===== config.mk =====
export PLATFORM = asap7
export DESIGN_NAME = crc_byte_feeder
export DESIGN_NICKNAME = d
export VERILOG_FILES = /design/src/rtl/crc_byte_feeder.sv
export SDC_FILE = /design/constraint.sdc
export NUM_CORES = 1
export LEC_CHECK = 0
export BUFFER_PORTS_ARGS = -buffer_cell BUFx2_ASAP7_75t_R
export CAP_MARGIN = 20
export CORE_ASPECT_RATIO = 0.6
export CORE_MARGIN = 1.5
export CORE_UTILIZATION = 29
export CORNER = BC
export DETAILED_ROUTE_END_ITERATION = 10
export GPL_TIMING_DRIVEN = 0
export PLACE_DENSITY = 0.54
export SETUP_SLACK_MARGIN = 5.0
export SLEW_MARGIN = 20
export SYNTH_ARGS = -nofsm -noshare
export SYNTH_HDL_FRONTEND = slang
export SYNTH_SLANG_ARGS = --single-unit

===== constraint.sdc =====
# times in ps, capacitances in fF
create_clock -name clk -period 260 [get_ports clk]
set_input_delay 13 -clock clk [delete_from_list [all_inputs] [get_ports clk]]
set_output_delay 13 -clock clk [all_outputs]
set_load 1 [all_outputs]

===== src/rtl/crc_byte_feeder.sv =====
// crc_byte_feeder: splits a mode-sized word MSB-first into strobed bytes for the CRC stage
module crc_byte_feeder #(
  parameter int STB_CYCLES = 2,
  parameter int GAP_CYCLES = 2
) (
  input  logic        clk,
  input  logic        rst,
  input  logic [29:0] word_in,
  input  logic        word_valid,
  output logic        word_ready,
  input  logic        dec_or_en,
  input  logic [1:0]  select_kind,
  output logic [7:0]  byte_out,
  output logic        byte_stb,
  output logic        mode_dec_or_en,
  output logic [1:0]  mode_kind,
  output logic        busy,
  output logic        frame_done,
  output logic        err_kind
);
  typedef enum logic [1:0] {IDLE, STB, GAP, DONE} state_t;
  localparam logic [3:0] STB_LAST = 4'(STB_CYCLES - 1);
  localparam logic [3:0] GAP_LAST = 4'(GAP_CYCLES - 1);
  state_t      state;
  logic [31:0] sh;
  logic [3:0]  cnt;
  logic [1:0]  left;
  logic [4:0]  n;
  logic [1:0]  nb_m1;
  logic [31:0] aligned;
  logic        accept;
  logic        legal;
  always_comb begin
    n = dec_or_en ? (select_kind == 2'd0 ? 5'd12 : select_kind == 2'd1 ? 5'd24 : 5'd30)
                  : (select_kind == 2'd0 ? 5'd8  : select_kind == 2'd1 ? 5'd16 : 5'd20);
    nb_m1 = 2'((n - 5'd1) >> 3);
    // Upper junk bits shift out past bit 31, leaving the word left-aligned with zero pad.
    aligned = {2'b0, word_in} << (6'd32 - {1'b0, n});
    legal = select_kind != 2'd2;
    accept = state == IDLE && word_valid;
  end
  assign word_ready = state == IDLE;
  assign busy       = state != IDLE;
  assign byte_stb   = state == STB;
  assign frame_done = state == DONE;
  always_ff @(posedge clk or negedge rst) begin
    if (!rst) begin
      state          <= IDLE;
      sh             <= '0;
      cnt            <= '0;
      left           <= '0;
      byte_out       <= '0;
      mode_dec_or_en <= 1'b0;
      mode_kind      <= '0;
      err_kind       <= 1'b0;
    end else begin
      err_kind <= accept && !legal;
      case (state)
        IDLE: if (accept && legal) begin
          sh             <= aligned;
          byte_out       <= aligned[31:24];
          left           <= nb_m1;
          mode_dec_or_en <= dec_or_en;
          mode_kind      <= select_kind;
          cnt            <= '0;
          state          <= STB;
        end
        STB: if (cnt == STB_LAST) begin
          cnt <= '0;
          if (left == 2'd0) state <= DONE;
          else if (GAP_CYCLES == 0) begin
            sh       <= sh << 8;
            byte_out <= sh[23:16];
            left     <= left - 2'd1;
          end else state <= GAP;
        end else cnt <= cnt + 4'd1;
        GAP: if (cnt == GAP_LAST) begin
          cnt      <= '0;
          sh       <= sh << 8;
          byte_out <= sh[23:16];
          left     <= left - 2'd1;
          state    <= STB;
        end else cnt <= cnt + 4'd1;
        DONE: state <= IDLE;
      endcase
    end
  end
endmodule


==> metrics.txt, run 1 <==
layout net count=530; CP Class=reg -> reg; Netlist cell types=32; CTS root buf=BUFx4; Flop pwr share=0.341; num rows=36; mapped cell area=48.86 sq um; Final min period=~230 ps; Worst slew margin=0.4922; fin crit share=0.8779; Hold Path Class=in -> reg; Fill cells=841; H-tree levels=2; Max-Cap Viols=0; setup violators final=0; measured slew at the worst slew-check pin=162.5 ps; Worst Setup End Kind=flip-flop; Avg Vias per Cell=8.247; async set or reset register ratio after synthesis=1.000; IO Pins=52; GRT Residual Overflow=0; final WL=about 1600 microns; number of global-route vias before repair=approximately 4000; area of the multi-input gates=28.14 sq um; hold depth=3; ratio of cells with drive above 1 in the final layout=0.3919; CTS buffer count=5; switch share=0.3875; Psw=0.5233 mW; number of diodes=0; register area share after synthesis=0.3259; clk_skew=2.688 ps; Avg Inst Size Synth=0.1262 sq um; IO Port Bufs=48; Iter 0 DRT Violations=148; clock network fraction of total power=0.131; # DRC=0; chip height=around 13 microns; Pre-antenna DRT Iters=4; most common cell in the netlist=AO21x1; pin count of the biggest net entering global routing=43; final antenna-violating net count=0; Clock Pin Slew Worst Setup and Hold Paths=19 ps; most instantiated cells after synthesis=46 x AO21x1, 44 x INVx1, 42 x DFFASRHQNx1, 31 x OA21x2, 22 x AND2x2; final estimated routing congestion in global placement=between 0.6 and 0.7; Static Leak=28.77 nW; critical-path maximum fanout=10; FF-to-FF path depth=7; die area=around 260 sq um; top cells by area, synth=DFFASRHQNx1 33%, AO21x1 8.2%, OA21x2 6.5%; element type at the critical path start=flip-flop; postcts setup bufs=0; Max Root-Sink Buffers=2; vias post-DR=4676; Core Box Area=162.7 sq um; Required @ worst endpoint=290 ps; RSZ-0062 raised after global routing=false; Chip Width=19.76 microns; GRT Total Usage=0.07175; worst-case vdd ir drop=a little over 0.005 V; drt wl/cell=2.758 microns; Final Hold Slack=around 1.2 ps; Comb power frac=0.528; Reg area=15.92 sq um; area delta synth->final=18.80%; #FFs+latches synth=42; leading area contributor after synthesis=DFFASRHQNx1; Pwr per Cell Area=23270 mW/mm^2; TritonCTS clock tree=done; placed wire-length estimate=1228 microns; Mapped Cells=387; Synth top area share=0.3259; setup tns final=0 ps; Clk Latency, worst-skew pair=~43 ps; Main synth FF type=DFFASRHQNx1; fmax=between 4000 and 5000 MHz; first-pass GRT wire length=2293 microns; # clock sinks=42; synth warn=1; P_int=0.8272 mW; Final Hold Viols=0; Worst Path Arrival=between 200 and 300 ps; Final Max Slew Viols=0; status=completed; Starting Density=0.3003
placed cells by master (no fill, tap or decap):
master | netlist | final
AND3x4 | 1 | 1
AOI211x1 | 5 | 5
AO221x1 | 5 | 5
AO21x1 | 46 | 46
AO222x2 | 1 | 1
AO32x1 | 18 | 18
OA222x2 | 4 | 4
AOI22x1 | 6 | 6
BUFx4f | 2 | 2
BUFx6f | 3 | 3
NAND2x1 | 10 | 10
BUFx4 | 0 | 5
OA21x2 | 31 | 31
BUFx2 | 20 | 80
OAI21x1 | 9 | 9
BUFx8 | 0 | 1
AND2x2 | 22 | 22
AOI21x1 | 6 | 6
AO22x1 | 7 | 7
BUFx3 | 6 | 6
OA33x2 | 1 | 1
AND3x1 | 17 | 17
OA22x2 | 5 | 5
TIEHIx1 | 1 | 42
INVx2 | 3 | 3
OAI22x1 | 9 | 9
OR3x1 | 13 | 13
DFFASRHQNx1 | 42 | 42
NOR2x1 | 12 | 12
INVx1 | 44 | 44
OA211x2 | 17 | 17
AND4x1 | 5 | 5
BUFx12 | 0 | 1
OR4x1 | 5 | 5
OR2x2 | 11 | 11
metal layers:
layer | global-route usage | routed length [microns] | share of wire | vias to the layer above
M1 | - | - | - | 1587
M2 | 0.1902 | 652 | 0.42 | 2572
M3 | 0.1217 | 629 | 0.40 | 474
M4 | 0.02813 | 245 | 0.16 | 43
M5 | 0.01089 | 35 | 0.022 | 0
M6 | 0 | 0 | 0 | 0
M7 | 0 | 0 | 0 | -
path summary, 6_finish.rpt:
check                           slack, ps           to   startpoint
min in group asynchronous              11  byte_out[7]          rst
worst max-delay path                   32        sh[7]     state[1]
max in group asynchronous             207       sh[17]          rst
worst max register to register         32        sh[7]     state[1]
worst min-delay path                    1       sh[22]  word_in[20]
worst min register to register         39  byte_out[4]  byte_out[4]
cell families after synthesis:
group / Yosys count / synth area share
AND/OR/NAND/NOR: 96 / 0.1773
other: 1 / 0.0008953
flip-flops: 42 / 0.3259
AO/OA/AOI/OAI: 170 / 0.3987
buffers and inverters: 78 / 0.09728
stage by stage:
stage / worst slack (ps) / std cells / power, mW / utilization / instance area (sq um)
finish: 31.75 / 567 / 1.351 / 0.3567 / 58.04
global route: 25.91 / 567 / 1.397 / 0.3567 / 58.04
CTS: 35.19 / 566 / 1.351 / 0.3563 / 57.97
detailed placement: 38.81 / 548 / 1.174 / 0.3457 / 56.25
global placement: 39.46 / 548 / 1.168 / 0.3457 / 56.25
floorplan: 59.58 / 428 / 1.017 / - / 50.65
cell type report:
type | count | area share
timing repair buffer | 59 | 0.07410
inverter | 47 | 0.03617
multi-input combinational | 266 | 0.4848
clock buffer | 8 | 0.01708
sequential | 42 | 0.2743
buffer | 31 | 0.04572
tap | 72 | 0.03617
tie | 42 | 0.03165
power by group through the flow:
| stage | combinational, mW | sequential (mW) | clock (mW) |
|---|---|---|---|
| final | 0.712 | 0.461 | 0.177 |
| after global routing | 0.744 | 0.468 | 0.186 |
| after CTS | 0.711 | 0.462 | 0.179 |
| after detailed placement | 0.706 | 0.468 | 0 |
| after global placement | 0.700 | 0.468 | 0 |
| after floorplan | 0.558 | 0.459 | 0 |
critical path, stage by stage (launching register included):
cell and delay (ps):
DFFASRHQNx1 57, AND3x4 29, OA21x2 14, BUFx6f 15, AOI21x1 23, BUFx6f 22, BUFx3 24, AO32x1 24
timing repair:
item | in CTS | in global routing
hold endpoints to repair | 18 | 1
gates resized for setup | 0 | 0
hold buffers | 10 | 1
registers in the layout, summed over array words and instances (netlist names):
name,cells
left,2
sh,22
state,2
mode_dec_or_en,1
mode_kind,2
byte_out,8
err_kind,1
cnt,4
No activity file was read; power rests on OpenSTA's default activity.
==> inputs of run 2 (changes only) <==
--- a/config.mk
+++ b/config.mk
@@ -9,11 +9,11 @@
 export CAP_MARGIN = 20
 export CORE_ASPECT_RATIO = 0.6
 export CORE_MARGIN = 1.5
-export CORE_UTILIZATION = 29
+export CORE_UTILIZATION = 55
 export CORNER = BC
 export DETAILED_ROUTE_END_ITERATION = 10
 export GPL_TIMING_DRIVEN = 0
-export PLACE_DENSITY = 0.54
+export PLACE_DENSITY = 0.84
 export SETUP_SLACK_MARGIN = 5.0
 export SLEW_MARGIN = 20
 export SYNTH_ARGS = -nofsm -noshare
==> run 2 against run 1 <==
The run now ends with negative hold slack unresolved. Final cell count is 3.9% lower. Via count is 2.6% lower. First-iteration DRC count is 41% lower. Critical path type unchanged. Critical endpoint is now sh[10].
==> metrics.txt, run 2 (synthesis gave the netlist of run 1 again) <==
Largest regs=sh (22), byte_out (8), cnt (4) (unchanged); worst-case vdd ir drop=0.005769 V (was 0.005029 V); num rows=26 (was 36); element type at the critical path start=flip-flop (unchanged); number of diodes=0 (unchanged); M3 wire length=599 microns (was 629 microns); FF-to-FF Start=state[1] (unchanged); Clock Pin Slew Worst Setup and Hold Paths=19 ps (about the same); buffers and inverters on the worst path=3 (unchanged); setup tns final=0 ps (unchanged); Hold Path Class=in -> async (was in -> reg); Max Used Layer=M5 (unchanged); placed wire-length estimate=1072 microns (was 1228 microns); cell area after layout=57.31 sq um (was 58.04 sq um); Iter 0 DRT Violations=87 (was 148); drt wl/cell=2.536 microns (was 2.758 microns); TritonCTS clock tree=done (unchanged); Starting Density=0.5728 (was 0.3003); chip height=10.30 microns (was 13.05 microns); vias post-DR=4554 (was 4676); Worst Path Arrival=260 ps (was 259 ps); Max stage delay cell, worst path=DFFASRHQNx1 (unchanged); GRT Total Usage=0.1046 (was 0.07175); Max-Cap Viols=0 (unchanged); IO Pins=52 (unchanged); Required @ worst endpoint=292 ps (was 290 ps); Worst slew margin=0.4871 (was 0.4922); first-pass GRT wire length=2098 microns (was 2293 microns); delay of the slowest critical-path stage=59 ps (was 57 ps); commonest non-fill, non-tap cell in the layout=BUFx2 (unchanged); Avg Vias per Cell=8.356 (was 8.247); clk_skew=2.937 ps (was 2.688 ps); Worst Slack Setup Final=32.00 ps (was 31.75 ps); Clk Latency, worst-skew pair=43 ps (about the same); number of global-route vias before repair=4068 (was 4027); pin count of the biggest net entering global routing=43 (unchanged); IO Port Bufs=48 (unchanged); Worst Setup End Kind=flip-flop (unchanged); ratio of cells with drive above 1 in the final layout=0.3895 (was 0.3919); Static Leak=28.68 nW (was 28.77 nW); most frequent cells in the layout=78 x BUFx2, 46 x AO21x1, 44 x INVx1 (was 80 x BUFx2, 46 x AO21x1, 44 x INVx1); final estimated routing congestion in global placement=0.6521 (was 0.6037); CP Cell Sequence=AND3x4 > OA21x2 > BUFx6f > AOI21x1 > BUFx6f > BUFx3 > AO221x1 (was AND3x4 > OA21x2 > BUFx6f > AOI21x1 > BUFx6f > BUFx3 > AO32x1); setup violators final=0 (unchanged); Final Max Slew Viols=0 (unchanged); # clock sinks=42 (unchanged); M2 Wirelength=463 microns (was 652 microns); die area=156.2 sq um (was 257.9 sq um); critical-path maximum fanout=10 (unchanged); total power draw=1.345 mW (was 1.351 mW); RSZ-0062 raised after global routing=false (unchanged); Core Box Area=85.29 sq um (was 162.7 sq um); Max Root-Sink Buffers=2 (unchanged); Crit path top cell by count=BUFx6f (unchanged); Final min period=228.0 ps (was 228.2 ps); fmax=4386 MHz (was 4381 MHz); CTS buffer count=5 (unchanged); flop2flop setup slack=32 ps (about the same); FF-to-FF path depth=7 (unchanged); Final Hold Slack=-1.238 ps (was 1.223 ps); final antenna-violating net count=0 (unchanged); Chip Width=15.17 microns (was 19.76 microns); CTS root buf=BUFx4 (unchanged); CP Class=reg -> reg (unchanged); CP top delay family=compound AO/OA/AOI/OAI gates (unchanged); failing checks=negative hold slack; # resized after CTS=0 (unchanged); layout net count=528 (was 530); fin crit share=0.8769 (was 0.8779); measured slew at the worst slew-check pin=164.1 ps (was 162.5 ps); Worst Setup Slack post-DPL=36.72 ps (was 38.81 ps); GRT Residual Overflow=0 (unchanged); largest reg by FF count=sh (unchanged); routed wl M4=279 microns (was 245 microns); placed inst area=55.67 sq um (was 56.25 sq um); # DRC=0 (unchanged); area delta synth->final=17.31% (was 18.80%); Pre-antenna DRT Iters=4 (unchanged); final WL=1382 microns (was 1564 microns); status=finished with violations (was completed); Largest register FFs=22 (unchanged); H-tree levels=2 (unchanged); Final Hold Viols=5 (was 0); Pwr per Cell Area=23460 mW/mm^2 (was 23270 mW/mm^2); RR Endpoint=sh[10] (was sh[7])
## run 2: repair_timing
| action | in CTS | in global routing |
|---|---|---|
| hold buffers | 9 | 0 |
| hold endpoints to repair | 36 | 0 |
| setup buffers | 0 | 0 |
## run 2: metal layers
metal,vias up,GRT usage
M6,0,0
M5,0,0.02137
M4,49,0.05390
M2,2401,0.2562
M7,-,0
M3,521,0.1827
M1,1583,-
## run 2: layout make-up
class	count	area, sq um
Tap cell	52	1.516
Timing Repair Buffer	57	4.155
Sequential cell	42	15.92
Multi-Input combinational cell	266	28.14
Buffer	31	2.654
Tie cell	42	1.837
Fill cell	460	27.98
Inverter	47	2.100
Clock buffer	8	0.9914
## run 2: worst reg2reg max path, stage by stage, from the launching register on
cell and delay [ps]:
DFFASRHQNx1 59, AND3x4 30, OA21x2 15, BUFx6f 15
AOI21x1 23, BUFx6f 22, BUFx3 25, AO221x1 28
## run 2: through the flow
| step | cells | util |
|---|---|---|
| after global routing | 545 | 0.6720 |
| final | 545 | 0.6720 |
| after floorplan | 428 | - |
| after global placement | 528 | 0.6527 |
| after CTS | 545 | 0.6720 |
| after detailed placement | 528 | 0.6527 |
## run 2: worst max-delay path by stage
stage	start	end	slack (ps)	depth (start not counted)
2_1_floorplan	state[1]	sh[10]	60	7
3_3_place_gp	state[1]	sh[10]	41	7
3_5_place_dp	state[1]	sh[10]	37	7
4_1_cts	state[1]	sh[10]	35	7
5_1_grt	state[1]	sh[10]	27	7
6_report	state[1]	sh[10]	32	7
## run 2: power breakdown
group,internal (mW),switching (mW),total (mW),leakage [nW]
clock network,0.0942,0.0821,0.176,0.805
registers,0.388,0.0745,0.463,4.79
logic,0.344,0.361,0.706,23.1
total,0.827,0.518,1.34,28.7
==> inputs of run 3 (changes only) <==
--- a/config.mk
+++ b/config.mk
@@ -8,7 +8,7 @@
 export BUFFER_PORTS_ARGS = -buffer_cell BUFx2_ASAP7_75t_R
 export CAP_MARGIN = 20
 export CORE_ASPECT_RATIO = 0.6
-export CORE_MARGIN = 1.5
+export CORE_MARGIN = 0.5
 export CORE_UTILIZATION = 55
 export CORNER = BC
 export DETAILED_ROUTE_END_ITERATION = 10
==> run 3 against run 2 <==
The run still ends with negative hold slack unresolved. Worst hold slack better by 1.1 ps. Count of clock-buffer cells in the layout is 2 lower. Cell area is 0.13% lower. Via count is 2.0% lower. Final cell count stayed put. Die area is 30% lower. Global-route usage is 4.5 points higher. Clock skew is 0.68 ps higher. Critical path type unchanged. Critical endpoint is now sh[7].
==> metrics.txt, run 3 (synthesis gave the netlist of run 1 again) <==
buffers and inverters on the worst path=3 (unchanged); IO Pins=52 (unchanged); measured slew at the worst slew-check pin=148.0 ps (was 164.1 ps); # DRC=0 (unchanged); H-tree levels=2 (unchanged); Flop pwr share=0.347 (was 0.344); critical-path maximum fanout=10 (unchanged); Hold Path Class=in -> async (unchanged); Worst Path Arrival=255 ps (was 260 ps); Comb power frac=0.527 (was 0.525); placed wire-length estimate=995.8 microns (was 1072 microns); flop2flop setup slack=36 ps (was 32 ps); num rows=26 (unchanged); status=finished with violations (unchanged); CP Cell Sequence=AND3x4 > OA21x2 > BUFx6f > AOI21x1 > BUFx6f > BUFx3 > AO32x1 (was AND3x4 > OA21x2 > BUFx6f > AOI21x1 > BUFx6f > BUFx3 > AO221x1); Final min period=224.4 ps (was 228.0 ps); CP top delay family=buffers and inverters (was compound AO/OA/AOI/OAI gates); Pre-antenna DRT Iters=4 (unchanged); Avg Vias per Cell=8.191 (was 8.356); IO Port Bufs=48 (unchanged); Final Hold Slack=-0.1804 ps (was -1.238 ps); vias post-DR=4464 (was 4554); Chip Width=13.17 microns (was 15.17 microns); ratio of cells with drive above 1 in the final layout=0.3895 (unchanged); setup tns final=0 ps (unchanged); worst-case vdd ir drop=0.005967 V (was 0.005769 V); Core Util, Final=0.6741 (was 0.6720); Worst slew margin=0.5375 (was 0.4871); commonest non-fill, non-tap cell in the layout=BUFx2 (unchanged); Iter 0 DRT Violations=169 (was 87); Crit path top cell by count=BUFx6f (unchanged); TritonCTS clock tree=done (unchanged); fmax=4457 MHz (was 4386 MHz); Final Max Slew Viols=0 (unchanged); clk_skew=3.613 ps (was 2.937 ps); layout net count=528 (unchanged); setup violators final=0 (unchanged); Psw=0.5272 mW (was 0.5179 mW); GRT Total Usage=0.1501 (was 0.1046); Largest register FFs=22 (unchanged); Clk Latency, worst-skew pair=45 ps (was 43 ps); Worst Setup End Kind=flip-flop (unchanged); fin crit share=0.8630 (was 0.8769); number of diodes=0 (unchanged); Final Hold Viols=1 (was 5); chip height=8.300 microns (was 10.30 microns); total power draw=1.337 mW (was 1.345 mW); Required @ worst endpoint=290 ps (was 292 ps); postcts setup bufs=0 (unchanged); Core Box Area=84.91 sq um (was 85.29 sq um); pin count of the biggest net entering global routing=43 (unchanged); RSZ-0062 raised after global routing=false (unchanged); most frequent cells in the layout=77 x BUFx2, 46 x AO21x1, 44 x INVx1 (was 78 x BUFx2, 46 x AO21x1, 44 x INVx1); delay of the slowest critical-path stage=58 ps (was 59 ps); switch share=0.3944 (was 0.3852); clock network fraction of total power=0.126 (was 0.131); final WL=1315 microns (was 1382 microns); Largest regs=sh (22), byte_out (8), cnt (4) (unchanged); Static Leak=28.62 nW (was 28.68 nW); area delta synth->final=17.16% (was 17.31%); final estimated routing congestion in global placement=0.5836 (was 0.6521); element type at the critical path start=flip-flop (unchanged); Clock Pin Slew Worst Setup and Hold Paths=21 ps (was 19 ps); CTS buffer count=5 (unchanged); P_int=0.8095 mW (was 0.8266 mW); CTS root buf=BUFx4 (unchanged); drt wl/cell=2.413 microns (was 2.536 microns); Starting Density=0.5754 (was 0.5728); cell area after layout=57.24 sq um (was 57.31 sq um); largest reg by FF count=sh (unchanged); first-pass GRT wire length=2041 microns (was 2098 microns); failing checks=negative hold slack (unchanged); placed inst area=55.67 sq um (unchanged); die area=109.3 sq um (was 156.2 sq um); Max stage delay cell, worst path=DFFASRHQNx1 (unchanged); Max Root-Sink Buffers=2 (unchanged); CP Class=reg -> reg (unchanged); final antenna-violating net count=0 (unchanged); GRT Residual Overflow=0 (unchanged); number of global-route vias before repair=3921 (was 4068); Pwr per Cell Area=23350 mW/mm^2 (was 23460 mW/mm^2); # clock sinks=42 (unchanged); Max-Cap Viols=0 (unchanged)
run 3: cell types whose count changed in the layout (fill, tap and decap cells not counted), sizes merged:
cell	previous run	this run
INV	47	49
BUF	96	94
run 3: repair_timing:
action / 4_1_cts / 5_1_grt
hold buffers: 9 / 0
hold endpoints to repair: 38 / 0
resized for setup: 0 / 0
run 3: per-layer routing:
| metal | vias up | routed length (microns) | share of wire | global-route usage |
|---|---|---|---|---|
| M3 | 559 | 554 | 0.42 | 0.2600 |
| M4 | 36 | 322 | 0.24 | 0.07950 |
| M6 | 0 | 0 | 0 | 0 |
| M7 | - | 0 | 0 | 0 |
| M5 | 0 | 27 | 0.021 | 0.02332 |
| M2 | 2286 | 411 | 0.31 | 0.3734 |
| M1 | 1583 | - | - | - |
run 3: worst paths after layout:
kind / start / to / cells after the start
max: state[1] / sh[7] / 7
min: rst / sh[20] / 2
max reg2reg: state[1] / sh[7] / 7
min reg2reg: byte_out[0] / byte_out[0] / 1
max in group asynchronous: rst / sh[22] / 2
min in group clk: word_in[5] / sh[7] / 3
run 3: power groups by stage:
stage	clock [mW]	sequential, mW	combinational [mW]
after floorplan	0	0.459	0.558
after global placement	0	0.468	0.685
after detailed placement	0	0.469	0.693
after CTS	0.165	0.463	0.697
after global routing	0.171	0.468	0.730
final	0.168	0.464	0.705
run 3: layout make-up:
cell class / instances / area [sq um]
fillers: 459 / 27.67
tie cells: 42 / 1.837
plain buffers: 31 / 2.654
inverters: 47 / 2.100
repair buffers: 57 / 4.155
clock buffers: 6 / 0.7436
well taps: 52 / 1.516
flip-flops and latches: 42 / 15.92
multi-input cells: 266 / 28.14
clock inverters: 2 / 0.1750
run 3: metrics by stage:
stage | hold slack (ps) | instances | setup slack (ps)
after global placement | 34.96 | 528 | 43.83
after CTS | 0.5175 | 545 | 38.50
final | -0.1804 | 545 | 35.63
after detailed placement | 34.82 | 528 | 40.64
after global routing | 0.1845 | 545 | 29.98
after floorplan | -3.904 | 428 | 59.58
